## src/rtl/pc_pkg.sv

```systemverilog
// pc_pkg: shared next-PC source encoding and reset default for the PC generator
package pc_pkg;

    typedef enum logic [2:0] {
        PC_TRAP,
        PC_MRET,
        PC_REDIR,
        PC_HOLD,
        PC_SEQ
    } pc_src_e;

    localparam logic [31:0] DEFAULT_RESET_VECTOR = 32'h0000_0000;

endpackage

```

## src/rtl/pc_gen_ras.sv

```systemverilog
// ras: circular return-address stack; ptr addresses the top entry, cnt saturates at DEPTH
module ras #(
    parameter int XLEN  = 32,
    parameter int DEPTH = 4
) (
    input  logic            clk,
    input  logic            rst,
    input  logic            push,
    input  logic            pop,
    input  logic            flush,
    input  logic [XLEN-1:0] link,
    output logic [XLEN-1:0] top,
    output logic            valid
);

    localparam int PW = $clog2(DEPTH);

    logic [XLEN-1:0] mem [DEPTH];
    logic [PW-1:0]   ptr;
    logic [PW:0]     cnt;
    logic            empty;
    logic            full;
    logic            do_pop;

    assign empty  = cnt == '0;
    assign full   = cnt == (PW+1)'(DEPTH);
    assign do_pop = pop && !empty;
    assign valid  = !empty;
    assign top    = empty ? '0 : mem[ptr];

    // Push writes above the top (wrapping over the oldest entry when full); push+pop replaces the top
    always_ff @(posedge clk) begin
        if (rst) begin
            for (int i = 0; i < DEPTH; i++) mem[i] <= '0;
            ptr <= '0;
            cnt <= '0;
        end else if (flush) begin
            cnt <= '0;
        end else if (push && do_pop) begin
            mem[ptr] <= link;
        end else if (push) begin
            mem[ptr + PW'(1)] <= link;
            ptr <= ptr + PW'(1);
            cnt <= full ? cnt : cnt + (PW+1)'(1);
        end else if (do_pop) begin
            ptr <= ptr - PW'(1);
            cnt <= cnt - (PW+1)'(1);
        end
    end

endmodule

```

## src/rtl/pc_gen.sv

```systemverilog
// pc_gen: program counter with trap/mret/redirect priority mux, alignment check and return-address stack
module pc_gen
    import pc_pkg::*;
#(
    parameter int              XLEN         = 32,
    parameter logic [XLEN-1:0] RESET_VECTOR = XLEN'(DEFAULT_RESET_VECTOR),
    parameter int              RAS_DEPTH    = 4,
    parameter int              C_EXT        = 1
) (
    input  logic            clk,
    input  logic            rst,
    input  logic            stall_i,
    input  logic            compressed_i,
    input  logic            redirect_i,
    input  logic [XLEN-1:0] redirect_target_i,
    input  logic            trap_i,
    input  logic [XLEN-1:0] trap_vector_i,
    input  logic            mret_i,
    input  logic [XLEN-1:0] epc_i,
    input  logic            ras_push_i,
    input  logic            ras_pop_i,
    output logic [XLEN-1:0] pc_o,
    output logic [XLEN-1:0] pc_next_o,
    output logic [XLEN-1:0] ras_top_o,
    output logic            ras_valid_o,
    output logic            misaligned_o
);

    pc_src_e         src;
    logic [XLEN-1:0] align_mask;
    logic [XLEN-1:0] inc;
    logic [XLEN-1:0] link;
    logic            mis_now;
    logic            ras_en;

    assign align_mask = (C_EXT != 0) ? ~XLEN'(1) : ~XLEN'(3);
    assign inc        = (compressed_i && C_EXT != 0) ? XLEN'(2) : XLEN'(4);
    assign link       = pc_o + inc;
    assign ras_en     = src != PC_HOLD;

    // Select the next-PC source by fixed priority; trap and mret win over stall
    always_comb begin
        src = trap_i     ? PC_TRAP  :
              mret_i     ? PC_MRET  :
              redirect_i ? PC_REDIR :
              stall_i    ? PC_HOLD  : PC_SEQ;
    end

    // A misaligned redirect is rejected: the PC holds and a flag is raised for one cycle
    always_comb begin
        mis_now   = (src == PC_REDIR) && ((redirect_target_i & ~align_mask) != '0);
        pc_next_o = rst                ? RESET_VECTOR                :
                    (src == PC_TRAP)   ? (trap_vector_i & align_mask) :
                    (src == PC_MRET)   ? (epc_i & align_mask)         :
                    (src == PC_REDIR)  ? (mis_now ? pc_o : redirect_target_i) :
                    (src == PC_HOLD)   ? pc_o                         : pc_o + inc;
    end

    // PC and misalignment pulse registers
    always_ff @(posedge clk) begin
        if (rst) begin
            pc_o         <= RESET_VECTOR;
            misaligned_o <= 1'b0;
        end else begin
            pc_o         <= pc_next_o;
            misaligned_o <= mis_now;
        end
    end

    ras #(
        .XLEN  (XLEN),
        .DEPTH (RAS_DEPTH)
    ) u_ras (
        .clk   (clk),
        .rst   (rst),
        .push  (ras_push_i && ras_en),
        .pop   (ras_pop_i && ras_en),
        .flush (trap_i),
        .link  (link),
        .top   (ras_top_o),
        .valid (ras_valid_o)
    );

endmodule

```

## config.mk

```make
export PLATFORM = asap7
export DESIGN_NAME = pc_gen
export DESIGN_NICKNAME = d
export VERILOG_FILES = /design/src/rtl/pc_pkg.sv /design/src/rtl/pc_gen_ras.sv /design/src/rtl/pc_gen.sv
export SDC_FILE = /design/constraint.sdc
export NUM_CORES = 1
export LEC_CHECK = 0
export ABC_AREA = 1
export BUFFER_PORTS_ARGS = -buffer_cell BUFx4_ASAP7_75t_R
export CAP_MARGIN = 10
export CORE_MARGIN = 1
export CORE_UTILIZATION = 52
export CORNER = BC
export CTS_CLUSTER_DIAMETER = 40
export DETAILED_ROUTE_END_ITERATION = 12
export HOLD_SLACK_MARGIN = 8.0
export PLACE_DENSITY = 0.84
export SYNTH_ARGS = -nofsm -noshare
export SYNTH_HDL_FRONTEND = slang
export SYNTH_SLANG_ARGS = --single-unit
export TNS_END_PERCENT = 20
```

## constraint.sdc

```tcl
# times in ps, capacitances in fF
create_clock -name clk -period 390 [get_ports clk]
set_clock_uncertainty 5 [all_clocks]
set_input_delay 97.5 -clock clk [delete_from_list [all_inputs] [get_ports clk]]
set_output_delay 97.5 -clock clk [all_outputs]
set_load 2 [all_outputs]
```

## After elaboration in Yosys (flattened, before gate mapping)

Memories as Yosys holds them, arrays and structs flattened. A register that Yosys moved wholly into a read port is not among the register bits.
Index checks and enable logic that the tools add are counted.

| word-level totals | value |
|---|---|
| word-level logic and storage cells | 68 |
| bits of input ports | 105 |
| output and inout port bits | 98 |
| register bits after elaboration | 38 |
| memories kept | 1 |
| bits in writable memories | 128 |

Memories:

| name | depth | bits a word | read ports | clocked after Yosys merged registers in | write ports | RTL line | source |
|---|---|---|---|---|---|---|---|
| u_ras.mem | 4 | 32 | 1 | 1 | 4 | pc_gen_ras.sv:18 | `logic [XLEN-1:0] mem [DEPTH];` |

| cells by class | value |
|---|---|
| add/subtract/negate cells | 5 |
| reduce and logical (&&, ||, !) cells | 14 |
| bitwise operators | 2 |
| multiplexer cells | 36 |
| eq/ne operators | 6 |

Operators with widths:

| operator | number |
|---|---|
| 32-bit 2-to-1 mux | 9 |
| 32-bit OR reduction | 2 |
| 32-bit by 3-bit adder with 32-bit output | 1 |
| 3-bit 2-to-1 mux | 8 |
| 1-bit 2-to-1 mux | 13 |
| 2-bit 2-to-1 mux | 6 |
| 3-bit by 2-bit == test with 1-bit output (second input constant) | 2 |
| 3-bit logical NOT | 2 |
| 3-bit AND reduction | 2 |
| 1-bit logical AND | 5 |
| 3-bit by 1-bit adder with 3-bit output (second input constant) | 1 |
| 3-bit by 1-bit == test with 1-bit output (second input constant) | 1 |
| 3-bit == test (second input constant) | 1 |
| 3-bit by 2-bit inequality test with 1-bit output (second input constant) | 1 |
| 3-bit by 1-bit subtractor with 3-bit output (second input constant) | 1 |
| 2-bit by 1-bit adder with 2-bit output (second input constant) | 1 |
| 2-bit inequality test (second input constant) | 1 |
| 1-bit inverter | 2 |
| 2-bit nonzero test | 1 |
| 2-bit OR reduction | 1 |
| 2-bit by 1-bit subtractor with 2-bit output (second input constant) | 1 |
| 1-bit logical NOT | 1 |

## Longest topological paths before layout

Gate-level depths: netlist of the first run.

| depth | value |
|---|---|
| word-level depth | 15 |
| gate-level depth with buffers | 14 |
| mapped depth without buffers | 10 |

## By module

From an unflattened synthesis of the first run, not the netlist that was laid out.

| second synthesis, totals | value |
|---|---|
| cell total of the unflattened synthesis | 1,300 |
| area total of the unflattened synthesis | 162.902 µm² |

By module, submodules not included:

| module | cells an instance | area each (µm²) | sequential area each (µm²) | instances |
|---|---|---|---|---|
| ras | 784 | 104.524 | 39.366 | 1 |
| pc_gen | 516 | 58.378 | 9.623 | 1 |

## Least setup slack after synthesis of the first run

Ideal clock, no wire load.

| timing | value |
|---|---|
| kind | input -> output |
| start | in trap_i |
| end | out pc_next_o[4] |
| arrival time | 289.2 ps |
| stages on the path | 11 |
| path slack | -1.7 ps |
| path buffers | 3 |
| required time | 287.5 ps |
| cells stage by stage | BUFx3 -> NOR2x2 -> NAND2x2 -> NOR2x2 -> BUFx2 -> INVx1 -> BUFx2 -> OA21x2 -> AO21x1 -> AO21x1 -> AND2x2 |

| on the way | value |
|---|---|
| cells in the longest elaborated chain, start to end | 8 |
| elaborated cells between the ends (all ways) | 12 |
| those cells by class | 3 x eq/ne; 7 x mux; 2 x reduce/logical |

Ends and longest elaborated chain:

| element | RTL line | source |
|---|---|---|
| start: declaration | pc_gen.sv:16 | `input logic trap_i,` |
| 3-bit 2-to-1 mux (*) | pc_gen.sv:43 | `src = trap_i ? PC_TRAP :` |
| 3-bit by 2-bit == test with 1-bit output | pc_gen.sv:51, pc_gen.sv:55 |  |
| 1-bit logical AND | pc_gen.sv:51 | `mis_now = (src == PC_REDIR) && ((redirect_target_i & ~align_mask) != '0);` |
| 32-bit 2-to-1 mux (2 in series) | pc_gen.sv:55 | `(src == PC_REDIR) ? (mis_now ? pc_o : redirect_target_i) :` |
| 32-bit 2-to-1 mux | pc_gen.sv:54 | `(src == PC_MRET) ? (epc_i & align_mask) :` |
| 32-bit 2-to-1 mux (*) | pc_gen.sv:53 | `(src == PC_TRAP) ? (trap_vector_i & align_mask) :` |
| 32-bit 2-to-1 mux (*) | pc_gen.sv:52 | `pc_next_o = rst ? RESET_VECTOR :` |
| end: declaration | pc_gen.sv:23 | `output logic [XLEN-1:0] pc_next_o,` |

Every way passes the cells marked *; elsewhere a longest branch is shown, timed or not.

## Worst setup path in the final report of the first run

| timing | value |
|---|---|
| start | in compressed_i |
| end | out pc_next_o[14] |

| on the way | value |
|---|---|
| cells in the longest elaborated chain, start to end | 7 |

Ends and longest elaborated chain:

| element | RTL line | source |
|---|---|---|
| start: declaration | pc_gen.sv:13 | `input logic compressed_i,` |
| 3-bit 2-to-1 mux | pc_gen.sv:37 | `assign inc = (compressed_i && C_EXT != 0) ? XLEN'(2) : XLEN'(4);` |
| 32-bit by 3-bit adder with 32-bit output | pc_gen.sv:56 | `(src == PC_HOLD) ? pc_o : pc_o + inc;` |
| 32-bit 2-to-1 mux | pc_gen.sv:56 |  |
| 32-bit 2-to-1 mux | pc_gen.sv:55 |  |
| 32-bit 2-to-1 mux | pc_gen.sv:54 |  |
| 32-bit 2-to-1 mux | pc_gen.sv:53 |  |
| 32-bit 2-to-1 mux | pc_gen.sv:52 |  |

No other way between the ends.

==> results of run 1 <==
synth_stat cells (18+ instances only):
library cell,count
AO22x1,35
AOI22x1,27
NAND2x1,62
OA21x2,48
NOR2x1,91
AOI21x1,120
DFFHQNx1,168
OAI21x1,42
AND2x2,18
AO21x1,170
OAI22x1,96
INVx1,83
BUFx2,68
XOR2x2,19
cells in the final DEF (no fill, tap or decap), types with 2 or more instances in the layout:
cell type	n
NAND2x1	55
AND2x2	18
CKINVDCx8	2
OAI21x1	42
XOR2x2	19
CKINVDCx5p33	2
OA21x2	48
BUFx4	201
DFFHQNx2	19
AO22x1	35
NAND3x1	9
INVx1	82
BUFx10	16
DFFHQNx1	149
AOI22x1	27
NOR2x2	12
OAI22x1	96
NAND2x2	12
AND3x1	15
BUFx3	72
AND4x1	2
OR2x2	14
AO21x1	170
NOR2x1	82
BUFx24	4
XNOR2x2	2
NOR3x1	2
INVx6	3
AOI21x1	120
BUFx6f	20
power by group:
group          switching [mW]  internal, mW
registers              0.0256         0.682
clock network           0.294         0.410
logic                   0.230         0.210
total                   0.550          1.30
how the worst min path moves through the flow:
stage                                   start                        endpoint  slack (ps)
2_1_floorplan  u_ras.mem[0][30]$_SDFFCE_PN0P_  u_ras.mem[0][30]$_SDFFCE_PN0P_          28
3_3_place_gp   u_ras.mem[0][30]$_SDFFCE_PN0P_  u_ras.mem[0][30]$_SDFFCE_PN0P_          28
3_5_place_dp   u_ras.mem[0][30]$_SDFFCE_PN0P_  u_ras.mem[0][30]$_SDFFCE_PN0P_          29
4_1_cts        u_ras.mem[0][30]$_SDFFCE_PN0P_  u_ras.mem[0][30]$_SDFFCE_PN0P_          29
5_1_grt        u_ras.mem[0][30]$_SDFFCE_PN0P_  u_ras.mem[0][30]$_SDFFCE_PN0P_          30
6_report       u_ras.mem[0][30]$_SDFFCE_PN0P_  u_ras.mem[0][30]$_SDFFCE_PN0P_          29
sequential cells by signal, indices dropped and copies added, names as in the netlist, named ones only:
| signal | cells |
|---|---|
| u_ras.ptr | 2 |
| misaligned_o | 1 |
| pc_o | 32 |
| u_ras.cnt | 3 |
| u_ras.mem | 128 |
per-stage QoR:
stage / TNS (ps) / util (%) / worst slack (ps)
3_5_place_dp: -21.1 / 61.7 / -6.70
6_report: -3.01 / 65.7 / -1.53
5_1_grt: -48.1 / 65.7 / -7.26
2_1_floorplan: 0 / - / 3.01
3_3_place_gp: -17.3 / 61.7 / -6.28
4_1_cts: -0.366 / 64.7 / -0.366
final cells by class:
type / count / area share [%]
Sequential cell: 168 / 27.4
Tap cell: 122 / 1.98
Clock inverter: 10 / 1.22
Inverter: 83 / 2.03
Multi-Input combinational cell: 781 / 48.0
Timing Repair Buffer: 292 / 16.5
Clock buffer: 22 / 2.91
logic make-up (layout without fill, tap and decap cells):
group,Yosys count,after routing,share of synthesized area [%]
DFF,168,168,33.9
xor gates and xnor gates,21,21,2.33
and+or+nand+nor,221,221,14.3
AOI/OAI and AO/OA,538,538,42.3
adders and majority gates,1,1,0.141
buffers and inverters,167,407,7.09
per-layer routing:
| metal | GRT usage (%) | vias to the layer above |
|---|---|---|
| M2 | 25.8 | 6101 |
| M6 | 0 | 0 |
| M7 | 0 | - |
| M3 | 24.3 | 730 |
| M5 | 2.39 | 2 |
| M1 | - | 4370 |
| M4 | 4.93 | 107 |
critical path: cells and delay by family:
kind                      cells  cell delay (ps)
and+or+nand+nor               3               50
buffers and inverters         3               54
xor gates and xnor gates      1               28
AOI/OAI and AO/OA             4               55
repair_timing:
action,in CTS,in global routing
pin swaps,2,13
endpoints found under the setup margin,23,22
setup buffers,7,18
gates resized for setup,9,27
==> results.yml, run 1 <==
place:
  dpl_cell_area_um2: 169
  dp.cells: 1421
  portBuffers: 200
  place.gp.congestion: 0.593
  place_hpwl_um: 2500
route:
  wl_per_cell_um: 2.32
  postRouteWirelength_um: 3430
  drt_iter0_drc: 138
  vias_per_cell: 7.65
  wl_m4_um: 416
  antenna_left: 0
  num_vias: 11300
  m3_length_um: 1680
  drt_pass1_iterations: 4
  drc: 0
  m2_length_um: 1240
floorplanning:
  rows: 61
  start_util_pct: 52.8
  die_w_um: 18.7
  fp.dieH_um: 18.7
  dieArea_um2: 349
  core_um2: 274
  io_pins: 203
synthesis:
  yosys_most_used_dff: "DFFHQNx1"
  ys_types: 26
  syn_avg_cell_area_um2: 0.130
  synth_top_cell_area_share_pct: 33.9
  yosys_warnings: 1
  async_reset_ff_share_pct: 0
  mappedNetlistArea_um2: 145
  synthesis.nets: 1222
  netlist_instances: 1116
  synth_top_area_cell: "DFFHQNx1"
  ys_seq_elements: 168
  yosys-top-cells-area: "DFFHQNx1 34%, AO21x1 10%, OAI22x1 9.7%"
  seq_area_frac_synth_pct: 33.9
global_routing:
  grt_max_degree: 65
  grt_overflow_total: 0
  track_usage_pct: 11.8
  grt_pass1_wl_um: 5350
  first_global_vias: 10700
power_and_ir_drop:
  power.leakage_nw: 111
  finalPower_mw: 1.85
  peakVddDrop_mv: 4.34
  powerDensity_nw_per_um2: 10300
setup_path:
  required_ps: 288
  worstPathMaxFanout: 9
  cp.arrival_ps: 289
  r2r_slack_ps: 92
  timing.rr.start: "u_ras.cnt[1]$_SDFFE_PP0P_"
  critical_path_class: "input pin to output port"
  end_kind: "output port"
  path_cells: "BUFx4 > AOI21x1 > NAND2x1 > NOR2x1 > NAND2x1 > BUFx6f > XOR2x2 > OA21x2 > OAI21x1 > AOI21x1 > BUFx4"
  critPathLaunch: "compressed_i"
  reg2reg_to: "u_ras.mem[2][20]$_SDFFCE_PN0P_"
  worst_path_max_delay_cell: "XOR2x2"
  critPathLaunchType: "input pin"
  reg2regPathDepth: 9
  max_stage_delay_ps: 28
  crit_path_end: "pc_next_o[14]"
cells_and_area:
  finalNetCount: 1449
  fill_cells: 1281
  drive_gt1_share_pct: 34.6
  final_area_um2: 180
  insertedDiodeCount: 0
  multi_input_comb_area_um2: 86.3
  regArea_um2: 49.3
  area_delta_synth_final_pct: 24.4
  instances_no_fill: 1478
sta:
  setup_viol_count_final: 2
  maxSlewViolCount: 0
  fmax_mhz: 2550
  slew_headroom_pct: 57.0
  whs_ps: 29.2
  tightest_slew_ps: 138
  finalCritPeriodShare_pct: 100
  rsz0062_at_grt: "yes"
  hold_viol: 0
  fin_crit_ps: 392
  postLayoutSetupSlackWorst_ps: -1.53
cts:
  holdBufCountCts: 0
  cts_made_buffers: 17
  cts.htree.levels: 4
  cts_buffer_depth: 2
  cts_sinks: 168
  clkLatencyLatePin_ps: 66
  root_buffer: "BUFx4"
  clk_pin_slew_ps: 13
  cts_tree: "done"
min_path:
  hold_path_depth: 1
  hp-class: "flip-flop to flip-flop"
run_status:
  violations: "negative setup slack"
  status: "finished, violations left"
run:
  cap_violations: 0
Note: power is estimated with default switching activity, not from simulation.
==> inputs of run 2 (changes only) <==
--- a/config.mk
+++ b/config.mk
@@ -13,8 +13,9 @@
 export CORNER = BC
 export CTS_CLUSTER_DIAMETER = 40
 export DETAILED_ROUTE_END_ITERATION = 12
+export GPL_TIMING_DRIVEN = 0
 export HOLD_SLACK_MARGIN = 8.0
-export PLACE_DENSITY = 0.84
+export PLACE_DENSITY_LB_ADDON = 0.05
 export SYNTH_ARGS = -nofsm -noshare
 export SYNTH_HDL_FRONTEND = slang
 export SYNTH_SLANG_ARGS = --single-unit
==> constraint.sdc (replaced) <==
# times in ps, capacitances in fF
create_clock -name clk -period 390 [get_ports clk]
set_clock_uncertainty 5 [all_clocks]
set_input_delay 97.5 -clock clk [delete_from_list [all_inputs] [get_ports clk]]
set_output_delay 97.5 -clock clk [all_outputs]
set_load 5 [all_outputs]
==> results.yml, run 2 (synthesis results as in run 1) <==
route:
  drt_pass1_iterations: 4
  antenna_left: 0
  postRouteWirelength_um: 3520
  drc: 0
  wl_per_cell_um: 2.32
  drt_iter0_drc: 184
  vias_per_cell: 7.44
  num_vias: 11300
sta:
  whs_ps: 29.1
  maxSlewViolCount: 0
  hold_viol: 0
  tightest_slew_ps: 60.4
  setup_viol_count_final: 0
  slew_headroom_pct: 81.1
  fin_crit_ps: 389
  tns_ps: 0
  fmax_mhz: 2570
  rsz0062_at_grt: "yes"
  finalCritPeriodShare_pct: 99.8
  postLayoutSetupSlackWorst_ps: 0.954
power_and_ir_drop:
  power_frac_seq_pct: 38.0
  combPwrFrac_pct: 25.7
  clockPowerShare_pct: 36.2
  switchingPower_mw: 0.586
  power.leakage_nw: 112
  powerDensity_nw_per_um2: 10200
  peakVddDrop_mv: 4.75
  finalPower_mw: 1.86
  netSwitchingFraction_pct: 31.5
  p_int_mw: 1.27
cts:
  root_buffer: "BUFx4"
  cts_tree: "done"
  cts_made_buffers: 17
  clk_pin_slew_ps: 17
  cts_sinks: 168
  holdBufCountCts: 0
  cts.htree.levels: 4
  clkLatencyLatePin_ps: 66
  cts_buffer_depth: 2
setup_path:
  end_kind: "output port"
  cp.arrival_ps: 287
  worstPathMaxFanout: 4
  critPathLaunchType: "flip-flop"
  required_ps: 288
  critical_path_class: "flip-flop to output port"
min_path:
  hp-class: "flip-flop to flip-flop"
cells_and_area:
  drive_gt1_share_pct: 36.6
  fin_util_pct: 66.5
  mostFrequentLayoutCells: "186 x BUFx4, 170 x AO21x1, 152 x DFFHQNx1"
  regMostFlops: "u_ras.mem"
  largest_register_ffs: 128
  finalNetCount: 1490
  regArea_um2: 49.2
  insertedDiodeCount: 0
  area_delta_synth_final_pct: 25.9
  multi_input_comb_area_um2: 86.6
  final_common_cell: "BUFx4"
  largest_registers: "u_ras.mem (128), pc_o (32), u_ras.cnt (3)"
  fill_cells: 1456
run_status:
  status: "completed"
global_routing:
  first_global_vias: 10300
  grt_overflow_total: 0
  grt_max_degree: 18
  grt_pass1_wl_um: 5340
  track_usage_pct: 12.1
place:
  place_ws_ps: -38.1
  portBuffers: 198
  place_hpwl_um: 2770
  place.gp.congestion: 0.592
floorplanning:
  core_um2: 274
  rows: 61
  die_w_um: 18.7
  io_pins: 203
  fp.dieH_um: 18.7
  start_util_pct: 52.8
  dieArea_um2: 349
run:
  cap_violations: 0
## run 2: cell types whose count changed in the layout (fill, tap and decap cells not counted), sizes merged
cell | previous run | this run
BUF | 314 | 354
INV | 88 | 90
CKINVDC | 5 | 4
## run 2: worst max-delay path: stages (launching register included)
cell	delay (ps)
DFFHQNx1	43
AOI21x1	18
NAND2x1	20
NOR2x1	21
NAND2x1	27
XOR2x2	33
OA21x2	17
OAI21x1	10
AOI21x1	12
BUFx6f	17
## run 2: final cells by class
| cell class | count | share of cell area (%) |
|---|---|---|
| plain buffers | 83 | 3.74 |
| repair buffers | 250 | 14.0 |
| flip-flops and latches | 168 | 27.0 |
| inverters | 83 | 2.02 |
| well taps | 122 | 1.95 |
| clock inverters | 11 | 1.17 |
| multi-input cells | 781 | 47.5 |
| clock buffers | 21 | 2.61 |
## run 2: metrics by stage
| stage | instance area [µm²] | std cells |
|---|---|---|
| after floorplan | 145 | 1116 |
| after global placement | 168 | 1436 |
| after detailed placement | 168 | 1436 |
| after CTS | 177 | 1482 |
| after global routing | 182 | 1519 |
| final | 182 | 1519 |
## run 2: timing repair
action / CTS / global route
endpoints found under the setup margin: 31 / 31
cloned: 0 / 0
gates resized for setup: 21 / 47
setup buffers: 15 / 37
pin swaps: 8 / 42
## run 2: per-layer routing
| layer | wire [µm] | track usage [%] |
|---|---|---|
| M3 | 1670 | 23.5 |
| M4 | 402 | 5.22 |
| M2 | 1360 | 27.8 |
| M5 | 86 | 2.75 |
| M6 | 0 | 0 |
| M7 | 0 | 0 |
## run 2: power groups by stage
stage / sequential (mW) / combinational (mW) / clock, mW
2_1_floorplan: 0.724 / 0.337 / 0
3_3_place_gp: 0.727 / 0.455 / 0
3_5_place_dp: 0.727 / 0.457 / 0
4_1_cts: 0.706 / 0.465 / 0.675
5_1_grt: 0.707 / 0.496 / 0.694
6_report: 0.706 / 0.478 / 0.673
## run 2: final timing paths
kind         cells after the start  slack, ps                      startpoint                              to
max reg2reg                     10        113       u_ras.cnt[1]$_SDFFE_PP0P_  u_ras.mem[2][22]$_SDFFCE_PN0P_
min                              1         29  u_ras.mem[0][30]$_SDFFCE_PN0P_  u_ras.mem[0][30]$_SDFFCE_PN0P_
min reg2reg                      1         29  u_ras.mem[0][30]$_SDFFCE_PN0P_  u_ras.mem[0][30]$_SDFFCE_PN0P_
max                              9          1              pc_o[2]$_SDFF_PP0_                   pc_next_o[10]
==> inputs of run 3 (changes only) <==
--- a/config.mk
+++ b/config.mk
@@ -8,8 +8,9 @@
 export ABC_AREA = 1
 export BUFFER_PORTS_ARGS = -buffer_cell BUFx4_ASAP7_75t_R
 export CAP_MARGIN = 10
+export CORE_ASPECT_RATIO = 0.75
 export CORE_MARGIN = 1
-export CORE_UTILIZATION = 52
+export CORE_UTILIZATION = 53
 export CORNER = BC
 export CTS_CLUSTER_DIAMETER = 40
 export DETAILED_ROUTE_END_ITERATION = 12
@@ -18,5 +19,7 @@
 export PLACE_DENSITY_LB_ADDON = 0.05
 export SYNTH_ARGS = -nofsm -noshare
 export SYNTH_HDL_FRONTEND = slang
+export SYNTH_HIERARCHICAL = 1
+export SYNTH_MINIMUM_KEEP_SIZE = 0
 export SYNTH_SLANG_ARGS = --single-unit
 export TNS_END_PERCENT = 20
==> results.yml, run 3 <==
cells_and_area:
  final_common_cell: "BUFx4"
  instances_no_fill: 1689
  multi_input_comb_area_um2: 102
  regMostFlops: "u_ras/mem"
  insertedDiodeCount: 0
  drive_gt1_share_pct: 31.7
  fin_util_pct: 66.1
  mostFrequentLayoutCells: "187 x BUFx4, 172 x OAI21x1, 157 x DFFHQNx1"
  largest_registers: "u_ras/mem (128), pc_o (32), u_ras/cnt (3)"
  fill_cells: 1676
  regArea_um2: 49.1
  largest_register_ffs: 128
  finalNetCount: 1671
  area_delta_synth_final_pct: 21.6
run_status:
  status: "finished, violations left"
  violations: "negative setup slack"
global_routing:
  track_usage_pct: 13.0
  grtUsagem2_pct: 33.2
  grt_pass1_wl_um: 6280
  grt.m4_usage_pct: 5.17
  grt_overflow_total: 0
  use_m3_pct: 22.9
  grt_max_degree: 17
  grt.busiest_layer: "M2"
  first_global_vias: 11600
synthesis:
  synth_fa_ha_area_share_pct: 0
  synth-compound-area-share_pct: 36.6
  synth_comb_area_leader: "compound AO/OA/AOI/OAI gates"
  synthesis.nets: 1405
  async_reset_ff_share_pct: 0
  syn_avg_cell_area_um2: 0.125
  mappedNetlistArea_um2: 163
  synth-simple-area-share_pct: 23.2
  yosys-top-cells-area: "DFFHQNx1 30%, OAI21x1 12%, AOI21x1 8.6%"
  synth_top_cell_area_share_pct: 30.1
  yosys_warnings: 33
  synth_top_area_cell: "DFFHQNx1"
  synth_most_common_cell: "OAI21x1"
  netlist_instances: 1300
  synth_common_cells: "172 x OAI21x1, 168 x DFFHQNx1, 155 x AO21x1"
  ys_seq_elements: 168
  seq_area_frac_synth_pct: 30.1
  ys_types: 31
  synth_xor_area_share_pct: 2.36
  yosys_most_used_dff: "DFFHQNx1"
place:
  dp.cells: 1609
  place.gp.congestion: 0.587
  portBuffers: 199
  place_hpwl_um: 3310
floorplanning:
  rows: 55
  start_util_pct: 54.3
  dieArea_um2: 382
  die_w_um: 22.2
  io_pins: 203
  fp.dieH_um: 17.2
  core_um2: 300
power_and_ir_drop:
  powerDensity_nw_per_um2: 9100
  peakVddDrop_mv: 3.67
  power.leakage_nw: 127
sta:
  tns_ps: -1.96
  tightest_slew_ps: 64.4
  whs_ps: 29.9
  setup_viol_count_final: 2
  slew_headroom_pct: 79.9
  finalCritPeriodShare_pct: 100
  fmax_mhz: 2560
  rsz0062_at_grt: "yes"
  fin_crit_ps: 391
  maxSlewViolCount: 0
  postLayoutSetupSlackWorst_ps: -1.37
  hold_viol: 0
setup_path:
  cp.arrival_ps: 289
  critical_path_class: "input pin to output port"
  end_kind: "output port"
  cp_top_family: "compound AO/OA/AOI/OAI gates"
  critPathLaunchType: "input pin"
  crit_path_frequent_cell: "AOI21x1"
  worstPathMaxFanout: 6
  path_cells: "BUFx4f > AOI21x1 > INVx2 > NOR2x2 > NAND2x2 > BUFx3 > OAI21x1 > AOI21x1 > NOR2x1 > OAI21x1 > AOI21x1 > BUFx6f"
  required_ps: 288
  max_stage_delay_ps: 24
  critical_path_buf_inv_count: 4
  worst_path_max_delay_cell: "NAND2x2"
cts:
  clkLatencyLatePin_ps: 66
  root_buffer: "BUFx4"
  cts_sinks: 168
  cts_buffer_depth: 2
  clk_pin_slew_ps: 14
  cts_made_buffers: 17
  cts_tree: "done"
  cts.htree.levels: 4
route:
  vias_per_cell: 7.60
  drc: 0
  num_vias: 12800
  drt_iter0_drc: 201
  antenna_left: 0
  postRouteWirelength_um: 4160
  drt_pass1_iterations: 4
  wl_per_cell_um: 2.47
run:
  cap_violations: 0
min_path:
  hp-class: "flip-flop to flip-flop"
## run 3: worst paths after layout
path / start / end / slack, ps / cells after the start
worst max-delay path: compressed_i / pc_next_o[19] / -1 / 12
worst min register to register: u_ras/mem[1][4]$_SDFFCE_PN0P_ / u_ras/mem[1][4]$_SDFFCE_PN0P_ / 30 / 1
worst min-delay path: u_ras/mem[1][4]$_SDFFCE_PN0P_ / u_ras/mem[1][4]$_SDFFCE_PN0P_ / 30 / 1
worst max register to register: u_ras/cnt[1]$_SDFFE_PP0P_ / u_ras/mem[2][29]$_SDFFCE_PN0P_ / 137 / 9
## run 3: cell type report
| cell class | instances | area share (%) |
|---|---|---|
| multi-input cells | 930 | 51.3 |
| plain buffers | 101 | 4.27 |
| repair buffers | 249 | 12.8 |
| flip-flops and latches | 168 | 24.8 |
| well taps | 110 | 1.62 |
| inverters | 99 | 2.24 |
| clock buffers | 20 | 2.10 |
| clock inverters | 12 | 0.861 |
## run 3: through the flow
step	power (mW)	instance area, µm²	setup slack (ps)
floorplan	1.06	163	8.12
global placement	1.18	186	-73.0
detailed placement	1.18	186	-73.8
CTS	1.79	195	-4.18
global route	1.84	198	-10.2
finish	1.80	198	-1.37
## run 3: worst reg2reg max path, stage delays in order, from the launching register on
cell,delay [ps]
DFFHQNx1,51
NAND2x1,23
OAI21x1,25
NOR2x1,20
OAI21x1,9
BUFx3,23
AO21x1,21
BUFx2,22
BUFx3,28
OAI21x1,15
## run 3: what timing repair did
action / in CTS / in global routing
endpoints found under the setup margin: 77 / 30
resized for setup: 24 / 34
hold buffers: 0 / 0
pin swaps: 18 / 36
setup buffers: 28 / 22
## run 3: kinds of logic (layout without fill, tap and decap cells)
| kind of cell | count (synthesis) | count (layout) |
|---|---|---|
| buf+inv | 202 | 481 |
| xor+xnor | 24 | 24 |
| compound gates | 541 | 541 |
| simple gates | 365 | 365 |
| flops | 168 | 168 |
## run 3: routing by layer
layer  wire length, µm  vias to the layer above  part of all wire, %
M7                   0                        -                    0
M6                   0                        0                    0
M5                  97                        0                  2.3
M4                 520                      131                   12
M3                1800                      885                   43
M2                1740                     6865                   42
M1                   -                     4956                    -
## run 3: where the power goes
group / total, mW / leakage (nW) / switching (mW) / internal, mW
registers: 0.699 / 28.0 / 0.0222 / 0.677
clock network: 0.621 / 5.01 / 0.296 / 0.325
logic: 0.484 / 93.8 / 0.283 / 0.201
